===== config.mk =====
export PLATFORM = asap7
export DESIGN_NAME = fpadd_arbiter_flat
export DESIGN_NICKNAME = d
export VERILOG_FILES = /design/src/rtl/fpadd_arbiter_if.sv /design/src/rtl/fpadd_arbiter.sv /design/src/flat_wrapper.sv
export SDC_FILE = /design/constraint.sdc
export NUM_CORES = 1
export LEC_CHECK = 0
export BUFFER_PORTS_ARGS = -buffer_cell BUFx4_ASAP7_75t_R
export CAP_MARGIN = 10
export CELL_PAD_IN_SITES_DETAIL_PLACEMENT = 1
export CELL_PAD_IN_SITES_GLOBAL_PLACEMENT = 1
export CORE_ASPECT_RATIO = 1.1
export CORE_UTILIZATION = 36
export CORNER = TC
export CTS_CLUSTER_SIZE = 16
export DETAILED_ROUTE_END_ITERATION = 16
export GPL_ROUTABILITY_DRIVEN = 0
export PLACE_DENSITY = 0.82
export SKIP_CTS_REPAIR_TIMING = 1
export SLEW_MARGIN = 5
export SYNTH_ARGS = -nofsm -noshare
export SYNTH_HDL_FRONTEND = slang
export SYNTH_SLANG_ARGS = --single-unit

===== constraint.sdc =====
# times in ps, capacitances in fF
create_clock -name clk -period 410 [get_ports clk]
set_input_delay 82 -clock clk [delete_from_list [all_inputs] [get_ports clk]]
set_output_delay 82 -clock clk [all_outputs]
set_load 3 [all_outputs]

===== src/rtl/fpadd_arbiter_if.sv =====
// Bundle of the two issue ports, the two response ports and the shared
// FP adder port, plus the busy flag.
interface fpadd_arbiter_if;
    logic        req0_valid;
    logic        req0_ready;
    logic [1:0]  req0_op;
    logic [63:0] req0_a;
    logic [63:0] req0_b;
    logic        req1_valid;
    logic        req1_ready;
    logic [1:0]  req1_op;
    logic [63:0] req1_a;
    logic [63:0] req1_b;
    logic        rsp0_valid;
    logic        rsp0_ready;
    logic [63:0] rsp0_data;
    logic        rsp0_err;
    logic        rsp1_valid;
    logic        rsp1_ready;
    logic [63:0] rsp1_data;
    logic        rsp1_err;
    logic [1:0]  fpa_enabler;
    logic [63:0] fpa_a;
    logic [63:0] fpa_b;
    logic        fpa_start;
    logic [63:0] fpa_sum;
    logic        fpa_ready;
    logic        busy;

    modport slave (
        input  req0_valid, req0_op, req0_a, req0_b,
        input  req1_valid, req1_op, req1_a, req1_b,
        input  rsp0_ready, rsp1_ready, fpa_sum, fpa_ready,
        output req0_ready, req1_ready,
        output rsp0_valid, rsp0_data, rsp0_err,
        output rsp1_valid, rsp1_data, rsp1_err,
        output fpa_enabler, fpa_a, fpa_b, fpa_start, busy
    );

    modport master (
        output req0_valid, req0_op, req0_a, req0_b,
        output req1_valid, req1_op, req1_a, req1_b,
        output rsp0_ready, rsp1_ready, fpa_sum, fpa_ready,
        input  req0_ready, req1_ready,
        input  rsp0_valid, rsp0_data, rsp0_err,
        input  rsp1_valid, rsp1_data, rsp1_err,
        input  fpa_enabler, fpa_a, fpa_b, fpa_start, busy
    );
endinterface


===== src/rtl/fpadd_arbiter.sv =====
// Round-robin controller sharing one multi-cycle FP64 adder between two
// requesters, with completion timeout and per-requester responses.
module fpadd_arbiter #(
    parameter int          TIMEOUT = 16,
    parameter logic [63:0] NAN_VAL = 64'h7FF8000000000000
) (
    input logic            clk,
    input logic            rst_n,
    fpadd_arbiter_if.slave bus
);
    localparam int            CW   = (TIMEOUT > 1) ? $clog2(TIMEOUT) : 1;
    localparam logic [CW-1:0] LAST = CW'(TIMEOUT - 1);

    typedef enum logic [1:0] {IDLE, ISSUE, WAIT, RESP} state_t;

    state_t        r_state;
    logic          r_last;
    logic          r_gnt;
    logic          r_start;
    logic          r_rsp_valid;
    logic          r_err;
    logic [63:0]   r_a;
    logic [63:0]   r_b;
    logic [63:0]   r_data;
    logic [CW-1:0] r_cnt;

    logic        w_idle;
    logic        w_gnt0;
    logic        w_gnt1;
    logic        w_acc;
    logic        w_rsp_rdy;
    logic [1:0]  w_op;
    logic [63:0] w_a;
    logic [63:0] w_b;

    // r_last names the previous winner, so the other side wins a tie
    assign w_idle = rst_n && (r_state == IDLE);
    assign w_gnt0 = w_idle && bus.req0_valid
                    && (!bus.req1_valid || r_last);
    assign w_gnt1 = w_idle && bus.req1_valid
                    && (!bus.req0_valid || !r_last);
    assign w_acc  = w_gnt0 || w_gnt1;

    assign w_op      = w_gnt1 ? bus.req1_op : bus.req0_op;
    assign w_a       = w_gnt1 ? bus.req1_a  : bus.req0_a;
    assign w_b       = w_gnt1 ? bus.req1_b  : bus.req0_b;
    assign w_rsp_rdy = r_gnt ? bus.rsp1_ready : bus.rsp0_ready;

    always_ff @(posedge clk or negedge rst_n) begin
        if (!rst_n) begin
            r_state     <= IDLE;
            r_last      <= 1'b1;
            r_gnt       <= 1'b0;
            r_start     <= 1'b0;
            r_rsp_valid <= 1'b0;
            r_err       <= 1'b0;
            r_a         <= '0;
            r_b         <= '0;
            r_data      <= '0;
            r_cnt       <= '0;
        end else begin
            r_start <= 1'b0;
            unique case (r_state)
                IDLE: begin
                    if (w_acc) begin
                        r_gnt  <= w_gnt1;
                        r_last <= w_gnt1;
                        if (w_op[1]) begin
                            r_data      <= '0;
                            r_err       <= 1'b1;
                            r_rsp_valid <= 1'b1;
                            r_state     <= RESP;
                        end else begin
                            // subtraction is an add of the negated operand
                            r_a     <= w_a;
                            r_b     <= {w_b[63] ^ w_op[0], w_b[62:0]};
                            r_start <= 1'b1;
                            r_state <= ISSUE;
                        end
                    end
                end
                ISSUE: begin
                    r_cnt   <= '0;
                    r_state <= WAIT;
                end
                WAIT: begin
                    if (bus.fpa_ready) begin
                        r_data      <= bus.fpa_sum;
                        r_err       <= 1'b0;
                        r_rsp_valid <= 1'b1;
                        r_state     <= RESP;
                    end else if (r_cnt == LAST) begin
                        r_data      <= NAN_VAL;
                        r_err       <= 1'b1;
                        r_rsp_valid <= 1'b1;
                        r_state     <= RESP;
                    end else begin
                        r_cnt <= r_cnt + 1'b1;
                    end
                end
                RESP: begin
                    if (w_rsp_rdy) begin
                        r_rsp_valid <= 1'b0;
                        r_err       <= 1'b0;
                        r_state     <= IDLE;
                    end
                end
            endcase
        end
    end

    assign bus.req0_ready  = w_gnt0;
    assign bus.req1_ready  = w_gnt1;
    assign bus.rsp0_valid  = r_rsp_valid && !r_gnt;
    assign bus.rsp1_valid  = r_rsp_valid && r_gnt;
    assign bus.rsp0_data   = r_data;
    assign bus.rsp1_data   = r_data;
    assign bus.rsp0_err    = r_err && !r_gnt;
    assign bus.rsp1_err    = r_err && r_gnt;
    assign bus.fpa_enabler = 2'b00;
    assign bus.fpa_a       = r_a;
    assign bus.fpa_b       = r_b;
    assign bus.fpa_start   = r_start;
    assign bus.busy        = (r_state != IDLE);
endmodule


===== src/flat_wrapper.sv =====
// flat-port wrapper written by rule: the top's interface ports become plain ports
module fpadd_arbiter_flat 
#(
    parameter int          TIMEOUT = 16,
    parameter logic [63:0] NAN_VAL = 64'h7FF8000000000000
)
  (clk, rst_n, bus_req0_valid, bus_req0_op, bus_req0_a, bus_req0_b, bus_req1_valid, bus_req1_op, bus_req1_a, bus_req1_b, bus_rsp0_ready, bus_rsp1_ready, bus_fpa_sum, bus_fpa_ready, bus_req0_ready, bus_req1_ready, bus_rsp0_valid, bus_rsp0_data, bus_rsp0_err, bus_rsp1_valid, bus_rsp1_data, bus_rsp1_err, bus_fpa_enabler, bus_fpa_a, bus_fpa_b, bus_fpa_start, bus_busy);
  fpadd_arbiter_if bus_i ();
  input logic clk;
  input logic rst_n;
  input wire logic [$bits(bus_i.req0_valid)-1:0] bus_req0_valid;
  input wire logic [$bits(bus_i.req0_op)-1:0] bus_req0_op;
  input wire logic [$bits(bus_i.req0_a)-1:0] bus_req0_a;
  input wire logic [$bits(bus_i.req0_b)-1:0] bus_req0_b;
  input wire logic [$bits(bus_i.req1_valid)-1:0] bus_req1_valid;
  input wire logic [$bits(bus_i.req1_op)-1:0] bus_req1_op;
  input wire logic [$bits(bus_i.req1_a)-1:0] bus_req1_a;
  input wire logic [$bits(bus_i.req1_b)-1:0] bus_req1_b;
  input wire logic [$bits(bus_i.rsp0_ready)-1:0] bus_rsp0_ready;
  input wire logic [$bits(bus_i.rsp1_ready)-1:0] bus_rsp1_ready;
  input wire logic [$bits(bus_i.fpa_sum)-1:0] bus_fpa_sum;
  input wire logic [$bits(bus_i.fpa_ready)-1:0] bus_fpa_ready;
  output wire logic [$bits(bus_i.req0_ready)-1:0] bus_req0_ready;
  output wire logic [$bits(bus_i.req1_ready)-1:0] bus_req1_ready;
  output wire logic [$bits(bus_i.rsp0_valid)-1:0] bus_rsp0_valid;
  output wire logic [$bits(bus_i.rsp0_data)-1:0] bus_rsp0_data;
  output wire logic [$bits(bus_i.rsp0_err)-1:0] bus_rsp0_err;
  output wire logic [$bits(bus_i.rsp1_valid)-1:0] bus_rsp1_valid;
  output wire logic [$bits(bus_i.rsp1_data)-1:0] bus_rsp1_data;
  output wire logic [$bits(bus_i.rsp1_err)-1:0] bus_rsp1_err;
  output wire logic [$bits(bus_i.fpa_enabler)-1:0] bus_fpa_enabler;
  output wire logic [$bits(bus_i.fpa_a)-1:0] bus_fpa_a;
  output wire logic [$bits(bus_i.fpa_b)-1:0] bus_fpa_b;
  output wire logic [$bits(bus_i.fpa_start)-1:0] bus_fpa_start;
  output wire logic [$bits(bus_i.busy)-1:0] bus_busy;
  assign bus_i.req0_valid = bus_req0_valid;
  assign bus_i.req0_op = bus_req0_op;
  assign bus_i.req0_a = bus_req0_a;
  assign bus_i.req0_b = bus_req0_b;
  assign bus_i.req1_valid = bus_req1_valid;
  assign bus_i.req1_op = bus_req1_op;
  assign bus_i.req1_a = bus_req1_a;
  assign bus_i.req1_b = bus_req1_b;
  assign bus_i.rsp0_ready = bus_rsp0_ready;
  assign bus_i.rsp1_ready = bus_rsp1_ready;
  assign bus_i.fpa_sum = bus_fpa_sum;
  assign bus_i.fpa_ready = bus_fpa_ready;
  assign bus_req0_ready = bus_i.req0_ready;
  assign bus_req1_ready = bus_i.req1_ready;
  assign bus_rsp0_valid = bus_i.rsp0_valid;
  assign bus_rsp0_data = bus_i.rsp0_data;
  assign bus_rsp0_err = bus_i.rsp0_err;
  assign bus_rsp1_valid = bus_i.rsp1_valid;
  assign bus_rsp1_data = bus_i.rsp1_data;
  assign bus_rsp1_err = bus_i.rsp1_err;
  assign bus_fpa_enabler = bus_i.fpa_enabler;
  assign bus_fpa_a = bus_i.fpa_a;
  assign bus_fpa_b = bus_i.fpa_b;
  assign bus_fpa_start = bus_i.fpa_start;
  assign bus_busy = bus_i.busy;
  fpadd_arbiter #(.TIMEOUT(TIMEOUT), .NAN_VAL(NAN_VAL)) u_core (.clk(clk), .rst_n(rst_n), .bus(bus_i));
endmodule

---- Yosys cells after proc, flatten, opt, wreduce, memory -nomap -nowiden ----
Cells that the tools add are included.
cells by class
  mux-type cells .......................... 29
  reduce and logical (&&, ||, !) cells .... 27
  div/mod/pow operators ................... 0
  $mul .................................... 0
  order comparisons ....................... 0
  add/subtract/negate cells ............... 1
  bitwise operators ....................... 2
  shift-type cells ........................ 0
  equal/unequal tests ..................... 10
operators with widths
  operator                                       number
  two-way mux 64 bit                             6
  case mux 64 bit (2 select lines)               1
  two-way mux 2 bit                              6
  two-way mux 1 bit                              10
  logical AND 1 bit                              9
  AND reduction 3 bit                            3
  two-way mux 4 bit                              2
  case mux 2 bit (4 select lines)                1
  case mux 4 bit (2 select lines)                1
  != test 2 x 1 -> 1 bit, second input constant  3
  case mux 1 bit (3 select lines)                2
  nonzero test 2 bit                             3
  AND reduction 5 bit                            1
  adder 4 x 1 -> 4 bit, second input constant    1
  == test 2 bit, second input constant           2
  == test 4 bit, second input constant           1
  zero test 1 bit                                4
  != test 2 bit, second input constant           2
  AND reduction 4 bit                            1
  logical OR 1 bit                               3
  != test 3 x 2 -> 1 bit, second input constant  1
  nonzero test 3 bit                             1
  == test 2 x 1 -> 1 bit, second input constant  1
  zero test 2 bit                                1
  3 further kinds                                3
storage, ports and cells
  bits of input ports ..................... 331
  memory bits (read-only) ................. 0
  memories ................................ 0
  memory bits (writable) .................. 0
  bits in latches ......................... 0
  output and inout bits ................... 266
  bits in registers ....................... 203

---- Logic depth before layout (Yosys ltp) ----
Gate-level depths: netlist of the first run.
  word-level depth ........................ 8
  mapped depth ............................ 10
  mapped depth without buffers ............ 7

---- Worst setup path before layout of the first run ----
No wires, ideal clock.
  path type ............................... reg2reg
  from .................................... register u_core.r_cnt[0]
  to ...................................... register u_core.r_data[53] (netlist: u_core.bus.rsp0_data[53])
  clock period less this slack ............ 296.3 ps
  arrival time ............................ 277.4 ps
  buffers on the path ..................... 2
  library setup time ...................... 18.9 ps
  slack ................................... 113.7 ps
  stages on the path, launching flop included .. 8
  cells stage by stage .................... DFFASRHQNx1 OR4x1 AND4x1 BUFx3 OR3x2 NOR2x1 BUFx2 OA21x2
between the ends
  cells in the longest elaborated chain, start to end .. 3
RTL lines
  what                                     line                 text
  start, declared                          fpadd_arbiter.sv:25  logic [CW-1:0] r_cnt;
  start signal, assigned                   fpadd_arbiter.sv:98  r_cnt <= r_cnt + 1'b1;
  == test 4 bit                            fpadd_arbiter.sv:92  end else if (r_cnt == LAST) begin
  != test 3 x 2 -> 1 bit (no source line)  n/a
  AND reduction 4 bit (no source line)     n/a
  end signal, assigned                     fpadd_arbiter.sv:88  r_data <= bus.fpa_sum;
  end, declared                            fpadd_arbiter.sv:24  logic [63:0] r_data;
No other way between the ends.
A chain may end at the register's enable or synchronous reset.

---- Worst setup path after layout of the first run ----
  from .................................... register u_core.r_state[1]
  to ...................................... register u_core.r_b[3] (netlist: u_core.bus.fpa_b[3])
between the ends
  cells in the longest elaborated chain, start to end .. 7
RTL lines
  what                                  line                                      text
  start, declared                       fpadd_arbiter.sv:16                       state_t r_state;
  start signal, assigned                fpadd_arbiter.sv:51                       r_state <= IDLE;
  start signal, assigned                fpadd_arbiter.sv:72                       r_state <= RESP;
  start signal, assigned                fpadd_arbiter.sv:78                       r_state <= ISSUE;
  zero test 2 bit *                     fpadd_arbiter.sv:37, fpadd_arbiter.sv:63
  logical AND 1 bit                     fpadd_arbiter.sv:37                       assign w_idle = rst_n && (r_state == IDLE);
  logical AND 1 bit                     fpadd_arbiter.sv:40                       assign w_gnt1 = w_idle && bus.req1_valid
  logical AND 1 bit                     fpadd_arbiter.sv:41                       && (!bus.req0_valid || !r_last);
  two-way mux 2 bit                     fpadd_arbiter.sv:44                       assign w_op = w_gnt1 ? bus.req1_op : bus.req0_op;
  NOT 1 bit (no source line)            n/a
  AND reduction 3 bit (no source line)  n/a
  end signal, assigned                  fpadd_arbiter.sv:76                       r_b <= {w_b[63] ^ w_op[0], w_b[62:0]};
  end, declared                         fpadd_arbiter.sv:23                       logic [63:0] r_b;
Every way passes the cells marked *; elsewhere a longest branch is shown, timed or not.

==> results of run 1 <==
metrics by stage:
stage / area (um^2) / hold slack [ps]
6_report: 230 / 11.9
5_1_grt: 230 / 7.10
4_1_cts: 230 / -10.7
3_5_place_dp: 225 / 57.2
3_3_place_gp: 225 / 56.8
2_1_floorplan: 169 / 54.5
cells by family (layout without fill, tap and decap cells):
kind of cell	count (synthesis)	in the layout	share of synthesized area
compound gates	349	349	0.217
xor+xnor	3	3	0.00300
buf+inv	357	841	0.134
flops	203	203	0.480
other cells	2	205	0.000546
simple gates	299	299	0.165
cells in the final DEF (no fill, tap or decap), drive strengths merged, types with 3 or more instances in the layout:
| master | n |
|---|---|
| AND2 | 258 |
| AO21 | 132 |
| AO32 | 53 |
| BUF | 631 |
| DFFASRHQN | 203 |
| INV | 210 |
| NAND2 | 6 |
| NOR2 | 10 |
| OA21 | 154 |
| OA211 | 3 |
| OAI21 | 4 |
| OR2 | 3 |
| OR3 | 14 |
| TIEHI | 203 |
final cells by class:
cell class | instances | area [um^2] | area share
multi-input combinational | 651 | 61.7 | 0.269
tie | 205 | 8.97 | 0.0390
timing repair buffer | 613 | 63.0 | 0.274
inverter | 209 | 9.20 | 0.0400
sequential | 203 | 77.0 | 0.335
tap | 162 | 4.72 | 0.0206
clock buffer | 18 | 5.09 | 0.0221
clock inverter | 1 | 0.0729 | 0.000317
path summary, 6_finish.rpt:
kind / slack [ps] / from / to / depth (start not counted)
worst max-delay path: 16 / u_core.r_state[1]$_DFFE_PN0P_ / u_core.bus.fpa_b[3]$_DFFE_PN0P_ / 6
worst min-delay path: 12 / rst_n / u_core.bus.fpa_b[43]$_DFFE_PN0P_ / 2
worst max register to register: 16 / u_core.r_state[1]$_DFFE_PN0P_ / u_core.bus.fpa_b[3]$_DFFE_PN0P_ / 6
worst min register to register: 56 / u_core.r_last$_DFFE_PN1P_ / u_core.r_last$_DFFE_PN1P_ / 1
max in group asynchronous: 144 / rst_n / u_core.bus.fpa_b[3]$_DFFE_PN0P_ / 4
min in group clk: 29 / bus_fpa_sum[26] / u_core.bus.rsp0_data[26]$_DFFE_PN0P_ / 2
worst max-delay path: stages, from the launching register on:
cell and delay [ps]:
DFFASRHQNx1 88, NAND3x1 27, AO211x2 37, BUFx10 35, AND2x2 52, OA21x2 23
AO21x1 15
flip-flops by register name (all words and copies together), names as in the netlist:
register / cells
u_core.bus.fpa_a: 64
u_core.bus.fpa_b: 64
u_core.bus.rsp0_data: 64
u_core.r_cnt: 4
u_core.r_state: 2
u_core.bus.fpa_start: 1
u_core.r_err: 1
u_core.r_gnt: 1
u_core.r_last: 1
u_core.r_rsp_valid: 1
per-layer routing:
layer | up-vias | GRT usage | routed length (um)
M3 | 1006 | 0.219 | 2310
M7 | - | 0 | 0
M1 | 4937 | - | -
M4 | 366 | 0.0630 | 744
M6 | 0 | 0 | 0
M5 | 0 | 0.0619 | 508
M2 | 7045 | 0.231 | 1670
where the power goes:
group | switching [mW] | internal [mW]
Sequential | 0.0870 | 0.904
Combinational | 0.902 | 0.899
Clock | 0.209 | 0.261
==> flow_summary.ini, run 1 <==
[timing]
hold_viol = 0
fin_worst_skew_ps = 7.55
max_freq_ghz = 2.54
relSlewSlack = 0.109
period_share = 0.960
finalSetupViolCount = 0
period_needed_ps = 394
worstMarginPinSlew_ps = 285
tns_ps = 0
fin_ws_ps = 16.4
slew_viol_final = 0
rsz0062_at_grt = false

[global_route]
overflow = 0
grt_pass1_wl_mm = 7.78
grt_usage = 0.116
grt_pass1_vias = 13212
grt_max_degree = 129

[critical_path]
cp-end-kind = register
critPathKind = reg -> reg
critPathLaunchType = register
required_ps = 469
crit_fanout = 111
cp.arrival_ps = 453

[synth]
ys_seq_area_frac = 0.480
yosys_warnings = 1
yosys.area.top_type_share = 0.480
synth_top_area_cell = DFFASRHQNx1
syn_area_um2 = 160
yosysMostFrequentCell = AND2x2
synth_cells = 1213
synth_flop_cell = DFFASRHQNx1
synth_top_cells_by_count = AND2x2, INVx1, DFFASRHQNx1
ys_ff_latch = 203
ys_async_sr_fraction = 1.00
synth.distinct_cells = 32
syn_area_per_cell_um2 = 0.132
yosys-top-cells-area = DFFASRHQNx1, AND2x2, OA21x2

[drt]
via_count = 13354
drt_iter0_drc = 241
wirelength_mm = 5.23
antenna_left = 0
avgRoutedWirePerCell_um = 2.53
remaining_drc_errors = 0
dr.pass1.iters = 4
avgViaCountPerCell = 6.48

[cells_and_area]
nNetsFinal = 2230
synthToLayoutAreaGrowth_pct = 43.4
drive_gt1_frac = 0.556
num-fill-cells = 3092
diodes = 0
instances_no_fill = 2062
utilization = 0.523

[clock_network]
insertion_delay_ps = 83
cts_tree = built
clockBufferDepth = 3
cts_root_buf = BUFx8
htree_levels = 1
path_clk_slew_ps = 14
cts_sinks = 203
numCtsBuffers = 16

[job]
maxCapViolCount = 0

[placed_design]
placed_cells = 2042
hpwl_mm = 4.13
port-buffer-count = 594
pre_cts_ws_ps = 33.2

[power_and_ir_drop]
finalPower_mw = 3.26
leakage_nw = 200
ir_worst_vdd_mv = 7.46
p_per_area_nw_per_um2 = 14200

[floorplanning]
ios = 597
die_width_um = 22.1
core_area_um2 = 439
num_rows = 81
start_util = 0.365
dieArea_um2 = 534
chipHeight_um = 24.1

[min_path]
hold_class = in -> async

[outcome]
status = complete, no violations
No activity file was read; power rests on OpenSTA's default activity.
==> run 2: changes to the inputs <==
--- a/config.mk
+++ b/config.mk
@@ -15,6 +15,7 @@
 export CTS_CLUSTER_SIZE = 16
 export DETAILED_ROUTE_END_ITERATION = 16
 export GPL_ROUTABILITY_DRIVEN = 0
+export HOLD_SLACK_MARGIN = 15.0
 export PLACE_DENSITY = 0.82
 export SKIP_CTS_REPAIR_TIMING = 1
 export SLEW_MARGIN = 5
==> run 2 against run 1 <==
  * Clock skew rose by 0.051 ps
  * Combinational power hardly changed
  * Largest power group unchanged
  * Register-to-register slack worse by 4 ps
  * Count of clock-buffer cells in the layout unchanged
  * Highest routed layer unchanged
  * Design area is essentially flat
  * Worst hold slack improved by 17 ps
  * Die area did not move
  * Sequential power hardly changed
==> flow_summary.ini, run 2 (synthesis results as in run 1) <==
[floorplanning]
dieArea_um2 = 534
chipHeight_um = 24.1
die_width_um = 22.1
num_rows = 81
core_area_um2 = 439
start_util = 0.365
ios = 597

[min_path]
hold_class = in -> reg

[global_route]
grt_usage = 0.116
grt_most_used_layer = M2
grt_pass1_vias = 13212
grt_max_degree = 129
grt_pass1_wl_mm = 7.78
grt_use_m3 = 0.219
overflow = 0
m2_usage = 0.231
grt_use_m4 = 0.0630

[clock_network]
cts_tree = built
clockBufferDepth = 3
numCtsBuffers = 16
insertion_delay_ps = 83
cts_root_buf = BUFx8
cts_sinks = 203
htree_levels = 1
path_clk_slew_ps = 14

[power_and_ir_drop]
ir_worst_vdd_mv = 7.46
p_per_area_nw_per_um2 = 14200
leakage_nw = 200

[cells_and_area]
drive_gt1_frac = 0.557
nNetsFinal = 2231
diodes = 0
final_common_cell = BUFx4
mostFrequentLayoutCells = BUFx4, AND2x2, INVx1
synthToLayoutAreaGrowth_pct = 43.4
utilization = 0.523

[critical_path]
critPathKind = reg -> reg
slowest_delay_ps = 88
cp_slowest_cell = DFFASRHQNx1
critPathLaunchType = register
worst-path-buf-inv = 2
required_ps = 469
worstPathCellList = NAND3x1, AO211x2, INVx3, AOI22x1, BUFx24, AO21x1
cp.arrival_ps = 456
cp_top_family = compound AO/OA/AOI/OAI gates
crit_fanout = 128
cp-end-kind = register

[placed_design]
hpwl_mm = 4.13
pre_cts_ws_ps = 33.2
port-buffer-count = 594

[drt]
drt_iter0_drc = 249
wirelength_mm = 5.23
avgViaCountPerCell = 6.49
avgRoutedWirePerCell_um = 2.53
remaining_drc_errors = 0
via_count = 13388
dr.pass1.iters = 4
antenna_left = 0

[timing]
worstMarginPinSlew_ps = 290
fin_ws_ps = 12.8
relSlewSlack = 0.0929
finalSetupViolCount = 0
rsz0062_at_grt = false
slew_viol_final = 0
holdWs_ps = 28.6
max_freq_ghz = 2.52
tns_ps = 0
hold_viol = 0
period_share = 0.969
fin_worst_skew_ps = 7.60
period_needed_ps = 397

[outcome]
status = complete, no violations

[job]
maxCapViolCount = 0
==> run 2: cell count changes in the layout (fill, tap and decap cells not counted) <==
cell and change:
BUFx2 +1
==> run 2: path summary, 6_finish.rpt <==
| path | from | endpoint | slack (ps) | depth (start not counted) |
|---|---|---|---|---|
| max | u_core.r_state[1]$_DFFE_PN0P_ | u_core.bus.fpa_b[9]$_DFFE_PN0P_ | 13 | 6 |
| min | bus_fpa_sum[26] | u_core.bus.rsp0_data[26]$_DFFE_PN0P_ | 29 | 2 |
| max reg2reg | u_core.r_state[1]$_DFFE_PN0P_ | u_core.bus.fpa_b[9]$_DFFE_PN0P_ | 13 | 6 |
| min reg2reg | u_core.r_last$_DFFE_PN1P_ | u_core.r_last$_DFFE_PN1P_ | 56 | 1 |
| max in group asynchronous | rst_n | u_core.bus.fpa_b[3]$_DFFE_PN0P_ | 149 | 4 |
| min in group asynchronous | rst_n | u_core.bus.fpa_b[59]$_DFFE_PN0P_ | 33 | 3 |
==> run 2: metal layers <==
layer | part of all wire | wire, um
M2 | 0.32 | 1660
M3 | 0.44 | 2310
M4 | 0.14 | 754
M5 | 0.096 | 504
M6 | 0 | 0
M7 | 0 | 0
==> run 2: through the flow <==
stage	cell area [um^2]	total power [mW]	cells
2_1_floorplan	169	2.14	1416
3_3_place_gp	225	2.79	2042
3_5_place_dp	225	2.81	2042
4_1_cts	230	3.28	2061
5_1_grt	230	3.38	2063
6_report	230	3.26	2063
==> run 2: layout make-up <==
cell class              instances  area (um^2)
inverters                     209         9.20
multi-input cells             651         61.7
clock inverters                 1       0.0729
flip-flops and latches        203         77.0
repair buffers                614         63.1
clock buffers                  18         5.09
well taps                     162         4.72
fillers                      3093          209
tie cells                     205         8.97
==> run 2: report_power, final <==
group / internal [mW] / switching [mW] / total, mW / leakage (nW)
registers: 0.904 / 0.0870 / 0.991 / 33.6
logic: 0.899 / 0.902 / 1.80 / 159
clock network: 0.261 / 0.210 / 0.471 / 8.02
total: 2.06 / 1.20 / 3.26 / 200
==> run 2: worst reg2reg max path, delay by kind of cell, from the launching register on <==
kind	cells	stage delay, ps
buffers and inverters	2	69
flip-flops	1	88
AO/OA/AOI/OAI	3	188
AND/OR/NAND/NOR	1	28
